<file path="src/rtl/booth_r4_mul.sv">
// ---------------------------------------------------------------------------
// booth_r4_mul
// Sequential radix-4 Booth multiplier with per-operation signed/unsigned mode.
// It retires two multiplier bits per cycle and uses one extra digit so that
// the top bit of an unsigned operand is covered.
//
// Ports
//   clk          : system clock, rising edge
//   reset_n      : asynchronous active-low reset
//   op_start     : start request, honoured only in IDLE
//   op_clear     : synchronous abort/clear, highest priority in every state
//   op_signed    : 1 = two's-complement operands, 0 = unsigned (latched at start)
//   multiplier   : operand A (latched at start)
//   multiplicand : operand B (latched at start)
//   op_busy      : high while Booth iterations are outstanding
//   op_done      : high while the product is held in DONE
//   mul_result   : registered 2W-bit product, valid while op_done = 1
// ---------------------------------------------------------------------------
module booth_r4_mul #(
    parameter int W  = 32,
    parameter int CW = 7
) (
    input  logic           clk,
    input  logic           reset_n,
    input  logic           op_start,
    input  logic           op_clear,
    input  logic           op_signed,
    input  logic [W-1:0]   multiplier,
    input  logic [W-1:0]   multiplicand,
    output logic           op_busy,
    output logic           op_done,
    output logic [2*W-1:0] mul_result
);

    // Accumulator layout: {upper partial sum (W+2), multiplier (W+2), guard}
    localparam int XW = W + 2;
    localparam int AW = 2 * XW + 1;
    localparam logic [CW-1:0] N_ITER = CW'(W / 2 + 1);

    typedef enum logic [1:0] {
        IDLE    = 2'b00,
        EXEC    = 2'b01,
        DONE    = 2'b10,
        ILLEGAL = 2'b11
    } state_t;

    state_t           state_reg, state_next;
    logic [CW-1:0]    counter_reg, counter_next;
    logic [AW-1:0]    acc_reg, acc_next;
    logic [XW-1:0]    b_reg, b_next;
    logic [2*W-1:0]   result_reg, result_next;

    // Booth recoding and W+2-bit add/subtract datapath
    logic [XW-1:0]    a_ext, b_ext, b_dbl, pp, addend, sum;
    logic             neg;
    logic [AW-1:0]    acc_added, acc_shifted;

    assign a_ext = op_signed ? {{2{multiplier[W-1]}}, multiplier}   : {2'b00, multiplier};
    assign b_ext = op_signed ? {{2{multiplicand[W-1]}}, multiplicand} : {2'b00, multiplicand};
    assign b_dbl = {b_reg[XW-2:0], 1'b0};

    always_comb begin
        pp  = '0;
        neg = 1'b0;
        unique case (acc_reg[2:0])
            3'b001, 3'b010: pp = b_reg;
            3'b011:         pp = b_dbl;
            3'b100: begin
                pp  = b_dbl;
                neg = 1'b1;
            end
            3'b101, 3'b110: begin
                pp  = b_reg;
                neg = 1'b1;
            end
            default: begin
                pp  = '0;
                neg = 1'b0;
            end
        endcase
    end

    // Subtraction as ~pp + 1; the carry out of the W+2-bit sum is dropped.
    assign addend      = neg ? ~pp : pp;
    assign sum         = acc_reg[AW-1:XW+1] + addend + XW'(neg);
    assign acc_added   = {sum, acc_reg[XW:0]};
    assign acc_shifted = {{2{sum[XW-1]}}, acc_added[AW-1:2]};

    always_comb begin
        state_next   = state_reg;
        counter_next = counter_reg;
        acc_next     = acc_reg;
        b_next       = b_reg;
        result_next  = result_reg;

        if (op_clear) begin
            state_next   = IDLE;
            counter_next = '0;
            result_next  = '0;
        end else begin
            unique case (state_reg)
                IDLE: begin
                    if (op_start) begin
                        acc_next     = {{XW{1'b0}}, a_ext, 1'b0};
                        b_next       = b_ext;
                        counter_next = '0;
                        state_next   = EXEC;
                    end
                end
                EXEC: begin
                    // The cycle after the last iteration writes the product back.
                    if (counter_reg == N_ITER) begin
                        result_next = acc_reg[2*W:1];
                        state_next  = DONE;
                    end else begin
                        acc_next     = acc_shifted;
                        counter_next = counter_reg + CW'(1);
                    end
                end
                DONE: begin
                    state_next = DONE;
                end
                default: begin
                    state_next = IDLE;
                end
            endcase
        end
    end

    always_ff @(posedge clk or negedge reset_n) begin
        if (!reset_n) begin
            state_reg   <= IDLE;
            counter_reg <= '0;
            acc_reg     <= '0;
            b_reg       <= '0;
            result_reg  <= '0;
        end else begin
            state_reg   <= state_next;
            counter_reg <= counter_next;
            acc_reg     <= acc_next;
            b_reg       <= b_next;
            result_reg  <= result_next;
        end
    end

    assign op_busy    = (state_reg == EXEC) && (counter_reg != N_ITER);
    assign op_done    = (state_reg == DONE);
    assign mul_result = result_reg;

endmodule

</file>
<file path="config.mk">
export PLATFORM = ihp-sg13g2
export DESIGN_NAME = booth_r4_mul
export DESIGN_NICKNAME = d
export VERILOG_FILES = /design/src/rtl/booth_r4_mul.sv
export SDC_FILE = /design/constraint.sdc
export NUM_CORES = 1
export LEC_CHECK = 0
export BUFFER_PORTS_ARGS = -buffer_cell sg13g2_buf_4
export CAP_MARGIN = 10
export CORE_ASPECT_RATIO = 1.5
export CORE_MARGIN = 30
export CORE_UTILIZATION = 55
export DETAILED_ROUTE_END_ITERATION = 7
export MAX_ROUTING_LAYER = Metal4
export PLACE_DENSITY = 0.76
export SLEW_MARGIN = 20
export SYNTH_ARGS = -nofsm -noshare
export SYNTH_HDL_FRONTEND = slang
export SYNTH_SLANG_ARGS = --single-unit
</file>
<file path="constraint.sdc">
create_clock -name clk -period 5.5 [get_ports clk]
set_input_delay 0 -clock clk [delete_from_list [all_inputs] [get_ports clk]]
set_output_delay 0 -clock clk [all_outputs]
set_load 0.005 [all_outputs]
</file>
# [After elaboration in Yosys (flattened, before gate mapping)]
# Index checks and enable logic that the tools add are counted.
[totals] register_bits=176 elab_cells=58 inputBits=69 out_inout_bits=66
[op_classes] n_reduce_logical=14 addsub=3 muxes=19 bitwise_logic=2 n_eq_ne=15
[ops] op="64-bit 2-to-1 mux" n=3
[ops] op="69-bit 2-to-1 mux" n=2
[ops] op="69-bit case mux with 2 select lines" n=1
[ops] op="34-bit 2-to-1 mux" n=3
[ops] op="34-bit case mux with 2 select lines" n=1
[ops] op="34-bit by 1-bit adder with 34-bit output" n=1
[ops] op="34-bit adder" n=1
[ops] op="34-bit NOT" n=1
[ops] op="7-bit 2-to-1 mux" n=3
[ops] op="7-bit case mux with 2 select lines" n=1
[ops] op="3-bit equality test (second input constant)" n=3
[ops] op="3-bit inequality test (second input constant)" n=3
[ops] op="7-bit by 1-bit adder with 7-bit output (second input constant)" n=1
[ops] op="7-bit by 5-bit equality test with 1-bit output (second input constant)" n=1
[ops] op="7-bit by 5-bit inequality test with 1-bit output (second input constant)" n=1
[ops] op="3-bit by 2-bit equality test with 1-bit output (second input constant)" n=2
[ops] op="2-bit 2-to-1 mux" n=3
[ops] op="2-bit case mux with 3 select lines" n=1
[ops] op="3-bit AND reduction" n=2
[ops] op="2-bit nonzero test" n=3
[ops] op="2-bit inequality test (second input constant)" n=2
[ops] op="2-bit AND reduction" n=2
[ops] op="4-bit AND reduction" n=1
[ops] op="4-bit OR reduction" n=1
[ops] op="10 further kinds" n=10

# [Longest topological paths before layout]
# Gate-level depths: netlist (run 1).
[logic_depth] depth_word=9 mapped_depth=18

# [Least setup slack after synthesis (run 1)]
# No wires, ideal clock.
[synth_timing] path_type="register -> register" from="reg acc_reg[0]" to="reg acc_reg[67]" stages_incl_launch_ff=19 arrival_ps=2152 setup_ps=128 path_buffers=5 slack_ps=3220 cell_sequence="dfrbpq_1 buf_8 buf_8 nand3b_1 buf_2 and2_1 o21ai_1 buf_1 o21ai_1 a221oi_1 a221oi_1 o21ai_1 buf_4 a221oi_1 nor3_1 or4_2 mux2_1 xor2_1 o21ai_1"
[synth_between] elab_chain_len=9 elab_cells_between_ends=17 cone_classes="add/sub (2); eq/ne (6); mux (5); bitwise (1); reduce/logical (3)"
[synth_rtl] element="start: declaration" line_no="49" source="logic [AW-1:0] acc_reg, acc_next;"
[synth_rtl] element="start signal: assignment" line_no="140" source="acc_reg <= acc_next;"
[synth_rtl] element="3-bit equality test, or another cell as far along" line_no="65" source="unique case (acc_reg[2:0])"
[synth_rtl] element="4-bit OR reduction (no source line) or 2-bit OR reduction (tied branches)"
[synth_rtl] element="34-bit case mux with 2 select lines" line_no="65"
[synth_rtl] element="34-bit NOT" line_no="84" source="assign addend = neg ? ~pp : pp;"
[synth_rtl] element="34-bit 2-to-1 mux" line_no="84"
[synth_rtl] element="34-bit adder" line_no="85" source="assign sum = acc_reg[AW-1:XW+1] + addend + XW'(neg);"
[synth_rtl] element="34-bit by 1-bit adder with 34-bit output (*)" line_no="85"
[synth_rtl] element="69-bit 2-to-1 mux (*)" line_no="112" source="if (counter_reg == N_ITER) begin"
[synth_rtl] element="69-bit case mux with 2 select lines (*)" line_no="101" source="unique case (state_reg)"
# Every way passes the cells marked *; elsewhere a longest branch is shown, timed or not. The select of a mux whose other input is x is not followed.
# A chain may end at the register's enable or synchronous reset.

# [Worst setup path after layout (run 1)]
[layout_timing] from="reg acc_reg[2]" to="reg acc_reg[67]"
# The elaborated chain is that of the path after synthesis.

==> flow_summary.yaml, run 1 <==
setup_path:
  cp-end-kind: "register"
  startpoint: "acc_reg[2]"
  timing.rr.start: "acc_reg[2]"
  rrSetupSlack_ns: 2.29
  critical_path_peak_fanout: 8
  reg2reg_to: "acc_reg[67]"
  worstPathRequired_ns: 5.74
  crit_type: "register to register"
  crit_arrival_ns: 3.44
  ff2ff_path_depth: 16
  critPathLaunchType: "register"
  worstSetupEndpoint: "acc_reg[67]"
yosys:
  syn_area_um2: 18590
  synth.ff_latch_count: 173
  synth_warnings: 1
  synth_compound_area_share_pct: 17.71
  synth_comb_area_leader: "simple AND/OR/NAND/NOR gates"
  synth_xor_area_share_pct: 6.483
  synthesis.nets: 1291
  avgSynthCellArea_um2: 15.21
  yosysUniqueCellTypes: 35
  yosysSeqAreaShare_pct: 45.60
  synthFlopType: "dfrbpq_1"
  synthSimpleGateAreaFrac_pct: 18.20
  synth.area.mux_share_pct: 3.612
  postSynthCellCount: 1222
floorplanning:
  placementRows: 59
  ios: 135
  coreArea_um2: 33400
  die_x_um: 210.1
  start_util_pct: 55.66
  die-area_um2: 59910
  fp.dieH_um: 285.2
  nWellTaps: 0
timing:
  min_period_ns: 3.207
  period_share_pct: 58.31
  rsz0062_at_grt: "no"
  fin_tns_setup_ns: 0
  drv_fanout: 1
  maxSlewHeadroom_pct: 75.04
  max_clock_freq_ghz: 0.3118
  final_max_slew_viol_count: 0
  finalHoldViolations: 0
  skew_ns: 0.02457
  setup_viol: 0
  worstMarginPinSlew_ns: 0.6259
layout:
  largest_reg_flops: 67
  area_delta_synth_final_pct: 24.10
  n_fill_cell: 1543
  antenna_cells: 0
  drive_gt1_share_pct: 12.99
  final_nets: 1551
clock_tree:
  htree_levels: 5
  cts_buffers: 49
  clk_latency_ns: 0.39
  path_clk_slew_ns: 0.03
  cts_max_path_buffers: 3
  cts_tree: "built"
  cts_root_buf: "buf_8"
  numClockSinks: 173
  cts_setup_buffers: 0
power_and_ir_drop:
  p_sw_w: 0.001277
  cellInternalPower_w: 0.003342
  p_leak_nw: 829.0
  p_comb_share_pct: 26.2
  total_power_w: 0.004619
  ir_drop_v: 0.003081
  power_density_nw_per_um2: 200.2
  pwr-share-seq_pct: 45.9
  pwr-share-clk_pct: 27.9
  switching_share_pct: 27.64
min_path:
  min_delay_path_depth: 3
  min_path_type: "primary input to register"
run:
  maxCapViolations: 0
routing:
  first_pass_iters: 4
  drc: 0
  drt-initial-drc-count: 637
  vias_per_cell: 6.397
  wl_per_cell_um: 27.90
  vias: 9550
  ant_nets: 0
  wl_mm: 41.66
place:
  dp_hpwl_mm: 31.80
  io_buffer_count: 134
  finalWeightedCongestion: 0.6700
global_routing:
  grt_pass1_wl_mm: 64.33
  grt_use_total_pct: 12.63
  grt_pass1_vias: 9276
  grt_max_degree: 17
  grt_overflow_total: 0
  antenna_found_initial: 0
status:
  outcome: "finished, violations left"
  failed_checks: "fanout limit"
power groups by stage:
stage,sequential (W),combinational [W],clock [W]
floorplan,0.00203,0.00101,0
global placement,0.00213,0.00113,0
detailed placement,0.00213,0.00116,0
CTS,0.00212,0.00119,0.00130
global route,0.00214,0.00134,0.00136
finish,0.00212,0.00121,0.00129
worst max-delay path, stage by stage (launching register included):
cell      delay (ns)
dfrbpq_1        0.25
buf_1           0.19
buf_1           0.23
buf_1           0.20
nor2b_1         0.16
o21ai_1         0.13
nand2_1         0.07
a221oi_1        0.12
or4_1           0.20
a21o_1          0.15
o21ai_1         0.41
a221oi_1        0.28
nor3_1          0.16
or4_2           0.16
mux2_1          0.17
xor2_1          0.10
o21ai_1         0.08
cells by family after synthesis:
family	count (synthesis)
simple gates	391
flops	173
buf+inv	217
xor+xnor	83
mux	37
compound gates	321
layer usage:
| layer | global-route usage, % | routed length [um] |
|---|---|---|
| Metal2 | 24.51 | 22330 |
| Metal3 | 13.00 | 17020 |
| Metal4 | 0.2852 | 2309 |
| Metal5 | - | 0 |
Yosys cell counts, types with 27 or more instances:
cell,n,area share (%)
xor2_1,40,3.1
a21oi_1,79,3.9
a22oi_1,107,6.2
dfrbpq_1,173,46
xnor2_1,43,3.4
buf_1,73,2.9
o21ai_1,97,4.7
nand3_1,27,1.3
nor2_1,81,3.2
inv_1,119,3.5
and2_1,69,3.4
mux2_1,37,3.6
nand2_1,99,3.9
cells in the final DEF (no fill, tap or decap):
master	instances
a21o_1	10
nor4_1	11
dlygate4sd3_1	68
and2_1	69
nor3_2	1
nand2_2	1
nor2b_1	22
a22oi_1	107
nand3_1	27
buf_1	105
or2_1	7
dfrbpq_1	173
a21oi_1	79
nand2_1	99
nand2b_1	11
buf_8	33
buf_4	134
or4_1	2
nand3b_1	5
a21oi_2	3
nor4_2	2
or4_2	1
a221oi_1	25
nor3_1	25
nor2_1	81
nor2_2	3
buf_16	16
or3_1	3
nand4_1	13
inv_1	132
xnor2_1	43
and4_1	1
o21ai_1	97
and3_1	7
mux2_1	37
xor2_1	40
worst min path at each step:
| stage | start | end |
|---|---|---|
| 4_1_cts | op_start | b_reg[0] |
| 6_report | op_start | b_reg[4] |
| 5_1_grt | op_start | b_reg[0] |
| 3_5_place_dp | op_clear | state_reg[1] |
| 2_1_floorplan | reset_n | acc_reg[0] |
| 3_3_place_gp | op_clear | state_reg[1] |
cell type report:
type	instances	area, um2	area share, %
multi-input combinational	832	8553	37.08
clock buffer	49	1504	6.520
timing repair buffer	307	3818	16.55
clock inverter	13	70.76	0.3067
sequential	173	8475	36.74
inverter	119	647.7	2.808
repair_timing:
item	4_1_cts	5_1_grt
hold buffers	68	0
endpoints found under the hold margin	79	0
resized for setup	0	0
per-stage QoR:
| step | hold slack [ns] | std cells | instance area [um2] | utilization (%) | setup slack (ns) |
|---|---|---|---|---|---|
| 2_1_floorplan | 0.09701 | 1222 | 18590 | - | 3.220 |
| 3_3_place_gp | 0.1529 | 1363 | 20380 | 61.03 | 2.475 |
| 3_5_place_dp | 0.1548 | 1363 | 20380 | 61.03 | 2.367 |
| 4_1_cts | 0.07338 | 1493 | 23070 | 69.07 | 2.341 |
| 5_1_grt | 0.04703 | 1493 | 23070 | 69.07 | 2.048 |
| 6_report | 0.06139 | 1493 | 23070 | 69.07 | 2.293 |
(Power assumes the default switching activity.)
==> run 2, diff against run 1 <==
- CORE_UTILIZATION: 55 -> 53
- clock period: 5.5 -> 2.8 ns (I/O delays scaled with it)
==> run 2 against run 1 <==
Compared with the run above:
- register-to-register slack got worse by 2.2 ns
- routed wire length is 5.5% higher
- die area increased by 2.8%
- the run still ends with fanout limit unresolved
- maximum frequency increased by 21%
- power is 100% higher
- sequential share of layout area fell by 0.69 points
- sequential power rose by 97%
- via count rose by 3.5%
- global-route usage grew 0.23 points
- count of clock-buffer cells in the layout unchanged
- combinational power increased by 110%
- clock power grew 98%
==> flow_summary.yaml, run 2 (synthesis results as in run 1) <==
layout:
  area_delta_synth_final_pct: 26.57
  final_common_cell: "dfrbpq_1"
  final_nets: 1598
  fin_area_um2: 23530
  multiInputGateArea_um2: 8604
  largest_reg_flops: 67
  fin_cells: 1540
  drive_gt1_share_pct: 14.61
  antenna_cells: 0
  n_fill_cell: 1617
  final_cell_mix: "170 x dfrbpq_1, 139 x buf_4, 133 x buf_1, 132 x inv_1, 107 x a22oi_1"
  seqCellArea_um2: 8481
timing:
  max_clock_freq_ghz: 0.3758
  min_period_ns: 2.661
  worstMarginPinSlew_ns: 0.6578
  final_max_slew_viol_count: 0
  drv_fanout: 1
  finalHoldViolations: 0
  fin_tns_setup_ns: 0
  period_share_pct: 95.04
  skew_ns: 0.02192
  maxSlewHeadroom_pct: 73.77
  setup_viol: 0
clock_tree:
  htree_levels: 5
  clk_latency_ns: 0.38
  path_clk_slew_ns: 0.03
  cts_root_buf: "buf_8"
  cts_buffers: 49
  cts_tree: "built"
  cts_max_path_buffers: 3
  numClockSinks: 173
floorplanning:
  placementRows: 60
  die_x_um: 212.9
  fp.dieH_um: 289.4
  start_util_pct: 53.69
  nWellTaps: 0
  ios: 135
  coreArea_um2: 34620
  die-area_um2: 61610
routing:
  vias: 9881
  wl_metal3_mm: 17.29
  wl_mm: 43.93
  ant_nets: 0
  drt-initial-drc-count: 727
  vias_per_cell: 6.416
  dr.max_layer_used: "Metal4"
  first_pass_iters: 5
  drt-metal2-wl_mm: 23.61
  drc: 0
  wl_per_cell_um: 28.53
  metal4_wirelength_mm: 3.032
status:
  failed_checks: "fanout limit"
  outcome: "finished, violations left"
setup_path:
  timing.rr.start: "acc_reg[2]"
  crit_arrival_ns: 2.91
  startpoint: "acc_reg[2]"
  critPathLaunchType: "register"
  crit_type: "register to register"
  cp-end-kind: "register"
  rrSetupSlack_ns: 0.14
  worstPathRequired_ns: 3.05
  critical_path_peak_fanout: 8
place:
  place_inst: 1388
  io_buffer_count: 134
  finalWeightedCongestion: 0.6529
  dp_hpwl_mm: 32.72
  place_area_um2: 20590
run:
  maxCapViolations: 0
global_routing:
  grt_use_total_pct: 12.86
  grt_pass1_wl_mm: 66.84
  grt_pass1_vias: 9496
  grt_max_degree: 17
  antenna_found_initial: 0
  grt_overflow_total: 0
power_and_ir_drop:
  p_leak_nw: 884.1
  ir_drop_v: 0.008181
  power_density_nw_per_um2: 394.0
min_path:
  min-delay-start: "op_start"
  min_path_type: "primary input to register"
[run 2: cell count changes in the layout (fill, tap and decap cells not counted), moves of 3 or more]
cell      before  now
buf_1        105  133
buf_2          0   14
buf_4        134  139
dfrbpq_1     173  170
dfrbpq_2       0    3
[run 2: layout make-up]
class	instances	area share (%)
Multi-Input combinational cell	832	36.57
Sequential cell	173	36.05
Clock inverter	13	0.3008
Inverter	119	2.753
Timing Repair Buffer	354	17.94
Clock buffer	49	6.393
[run 2: path summary, 6_finish.rpt]
| path | to | depth (start not counted) |
|---|---|---|
| worst max register to register | acc_reg[67] | 15 |
| worst max-delay path | acc_reg[67] | 15 |
| worst min register to register | acc_reg[14] | 2 |
| max in group asynchronous | acc_reg[7] | 6 |
| min in group asynchronous | acc_reg[57] | 2 |
| worst min-delay path | acc_reg[11] | 5 |
[run 2: what timing repair did]
action,CTS,global route
hold buffers,68,0
setup buffers,0,22
endpoints found under the hold margin,76,0
resized for setup,0,19
setup endpoints to repair,0,10
[run 2: through the flow]
| step | utilization (%) | hold slack (ns) | setup WS [ns] | total power [W] |
|---|---|---|---|---|
| 2_1_floorplan | - | 0.09701 | 0.5200 | 0.005979 |
| 3_3_place_gp | 59.48 | 0.1603 | 0.1051 | 0.006466 |
| 3_5_place_dp | 59.48 | 0.1609 | 0.04391 | 0.006518 |
| 4_1_cts | 67.24 | 0.07325 | 0.03070 | 0.009129 |
| 5_1_grt | 67.96 | 0.09835 | -0.02232 | 0.009668 |
| 6_report | 67.96 | 0.08457 | 0.1389 | 0.009269 |
[run 2: critical path: stages, from the launching register on]
cell and delay [ns]:
dfrbpq_2 0.23, buf_4 0.14, buf_2 0.13, nor2b_1 0.06
o21ai_1 0.14, nand2_1 0.11, a221oi_1 0.23, or4_1 0.16
a21o_1 0.13, o21ai_1 0.14, a221oi_1 0.34, nor3_1 0.11
or4_2 0.28, mux2_1 0.15, xor2_1 0.10, o21ai_1 0.08
[run 2: where the power goes]
part,internal [W],switching [W]
combinational,0.00111,0.00143
clock,0.00171,0.000850
sequential,0.00384,0.000332
total,0.00666,0.00261
[run 2: per-layer routing]
metal / vias to the layer above / global-route usage, %
Metal1: 4938 / -
Metal2: 4486 / 25.19
Metal4: 0 / 0.4893
Metal5: - / -
Metal3: 457 / 12.89
==> run 3, diff against run 2 <==
- CORE_MARGIN: 30 -> 22
==> run 3 against run 2 <==
Compared with the run above:
- the flow still finishes with violations (fanout limit)
- die area fell by 13%
- non-clock buffer count grew 9
- count of clock-buffer cells in the layout is the same
- highest routed layer unchanged
- combinational power hardly changed
- hold slack better by 0.052 ns
- sequential share of layout area fell by 0.13 points
- routed wire length down 5.5%
- flip-flop and latch count is the same
==> flow_summary.yaml, run 3 (synthesis results as in run 1) <==
routing:
  wl_mm: 41.50
  vias_per_cell: 6.269
  wl_metal3_mm: 16.99
  drt-metal2-wl_mm: 22.34
  drc: 0
  wl_per_cell_um: 26.79
  drt-initial-drc-count: 642
  ant_nets: 0
  vias: 9711
  first_pass_iters: 5
  metal4_wirelength_mm: 2.170
layout:
  n_fill_cell: 1652
  area_delta_synth_final_pct: 27.02
  final_common_cell: "dfrbpq_1"
  fin_area_um2: 23610
  seqCellArea_um2: 8481
  final_nets: 1607
  final_cell_mix: "170 x dfrbpq_1, 144 x buf_1, 138 x buf_4, 132 x inv_1, 107 x a22oi_1"
  largest_reg_flops: 67
  antenna_cells: 0
  multiInputGateArea_um2: 8617
  fin_cells: 1549
  drive_gt1_share_pct: 14.65
place:
  finalWeightedCongestion: 0.6883
  dp_hpwl_mm: 30.75
  place_ws_ns: 0.007172
  place_area_um2: 20630
  io_buffer_count: 134
  place_inst: 1394
global_routing:
  grt_pass1_wl_mm: 65.12
  grt_pass1_vias: 9614
  antenna_found_initial: 0
  use_metal2_pct: 27.90
  grt_max_degree: 17
  grt_use_total_pct: 14.44
  metal3_usage_pct: 15.07
  grt_busiest_layer: "Metal2"
  grt_overflow_total: 0
  grt_use_metal4_pct: 0.1594
clock_tree:
  htree_levels: 5
  numClockSinks: 173
  cts_tree: "built"
  path_clk_slew_ns: 0.03
  cts_root_buf: "buf_8"
  clk_latency_ns: 0.38
  cts_buffers: 49
  cts_max_path_buffers: 3
power_and_ir_drop:
  p_sw_w: 0.002582
  ir_drop_v: 0.008872
  pwr-share-seq_pct: 45.0
  p_comb_share_pct: 27.5
  cellInternalPower_w: 0.006675
  pwr-share-clk_pct: 27.4
  p_leak_nw: 871.8
  switching_share_pct: 27.89
  power_density_nw_per_um2: 392.1
setup_path:
  crit_arrival_ns: 2.90
  crit_type: "register to register"
  worst_path_largest_cell_delay_ns: 0.24
  critPathSlowestCell: "nor4_2"
  critical_path_peak_fanout: 7
  critPathLaunchType: "register"
  cp-end-kind: "register"
  worstPathRequired_ns: 3.05
  ff2ff_path_depth: 17
  path_cells: "buf_2 -> buf_2 -> buf_4 -> nor2b_1 -> a22oi_1 -> and3_2 -> nor4_2 -> nand3_1 -> nor4_2 -> and2_1 -> a221oi_1 -> a221oi_1 -> buf_1 -> nor2_1 -> nor2_2 -> xnor2_1 -> o21ai_1"
floorplanning:
  fp.dieH_um: 273.4
  start_util_pct: 53.69
  coreArea_um2: 34620
  ios: 135
  nWellTaps: 0
  die-area_um2: 53830
  placementRows: 60
  die_x_um: 196.9
timing:
  setup_viol: 0
  worstMarginPinSlew_ns: 0.4241
  finalHoldViolations: 0
  max_clock_freq_ghz: 0.3775
  skew_ns: 0.01842
  period_share_pct: 94.61
  maxSlewHeadroom_pct: 83.09
  worst_slack_ns: 0.1509
  min_period_ns: 2.649
  drv_fanout: 1
  final_max_slew_viol_count: 0
  fin_tns_setup_ns: 0
status:
  failed_checks: "fanout limit"
  outcome: "finished, violations left"
min_path:
  min_path_type: "primary input to register"
  min_delay_path_depth: 6
run:
  maxCapViolations: 0
## run 3: layout make-up
cell class / instances / area share [%]
repair buffers: 363 / 18.17
clock buffers: 49 / 6.371
inverters: 119 / 2.743
clock inverters: 13 / 0.2997
multi-input cells: 832 / 36.49
flip-flops and latches: 173 / 35.92
## run 3: critical path: cells and delay by family (launching register included)
| kind | cells | cell delay, ns |
|---|---|---|
| xor+xnor | 1 | 0.11 |
| simple gates | 8 | 1.17 |
| buf+inv | 4 | 0.50 |
| compound gates | 4 | 0.51 |
| flops | 1 | 0.21 |
## run 3: power groups by stage
| stage | Combinational, W | Clock, W | Sequential, W |
|---|---|---|---|
| 4_1_cts | 0.00242 | 0.00255 | 0.00417 |
| 3_3_place_gp | 0.00229 | 0 | 0.00418 |
| 5_1_grt | 0.00281 | 0.00267 | 0.00421 |
| 3_5_place_dp | 0.00233 | 0 | 0.00419 |
| 2_1_floorplan | 0.00199 | 0 | 0.00399 |
| 6_report | 0.00255 | 0.00254 | 0.00417 |
## run 3: what timing repair did
action	CTS	global route
endpoints found under the setup margin	3	11
endpoints found under the hold margin	77	0
pin swaps	0	20
hold buffers	68	0
resized for setup	2	29
setup buffers	5	20
## run 3: metrics by stage
step	hold slack [ns]	power [W]	util, %
after detailed placement	0.1720	0.006525	59.58
after CTS	0.1178	0.009135	67.48
after floorplan	0.09701	0.005979	-
after global placement	0.1657	0.006472	59.58
after global routing	0.1297	0.009694	68.20
final	0.1367	0.009258	68.20
## run 3: final timing paths
kind / start / end / slack (ns)
worst max-delay path: acc_reg[2] / acc_reg[58] / 0.15
worst min-delay path: op_start / acc_reg[58] / 0.14
worst max register to register: acc_reg[2] / acc_reg[58] / 0.15
worst min register to register: acc_reg[18] / acc_reg[18] / 0.30
max in group asynchronous: reset_n / acc_reg[6] / 1.67
min in group asynchronous: reset_n / acc_reg[46] / 0.23
## run 3: routing by layer
metal,part of all wire (%),vias up
Metal2,54,4451
Metal1,-,4953
Metal4,5.2,0
Metal3,41,307
Metal5,0,-
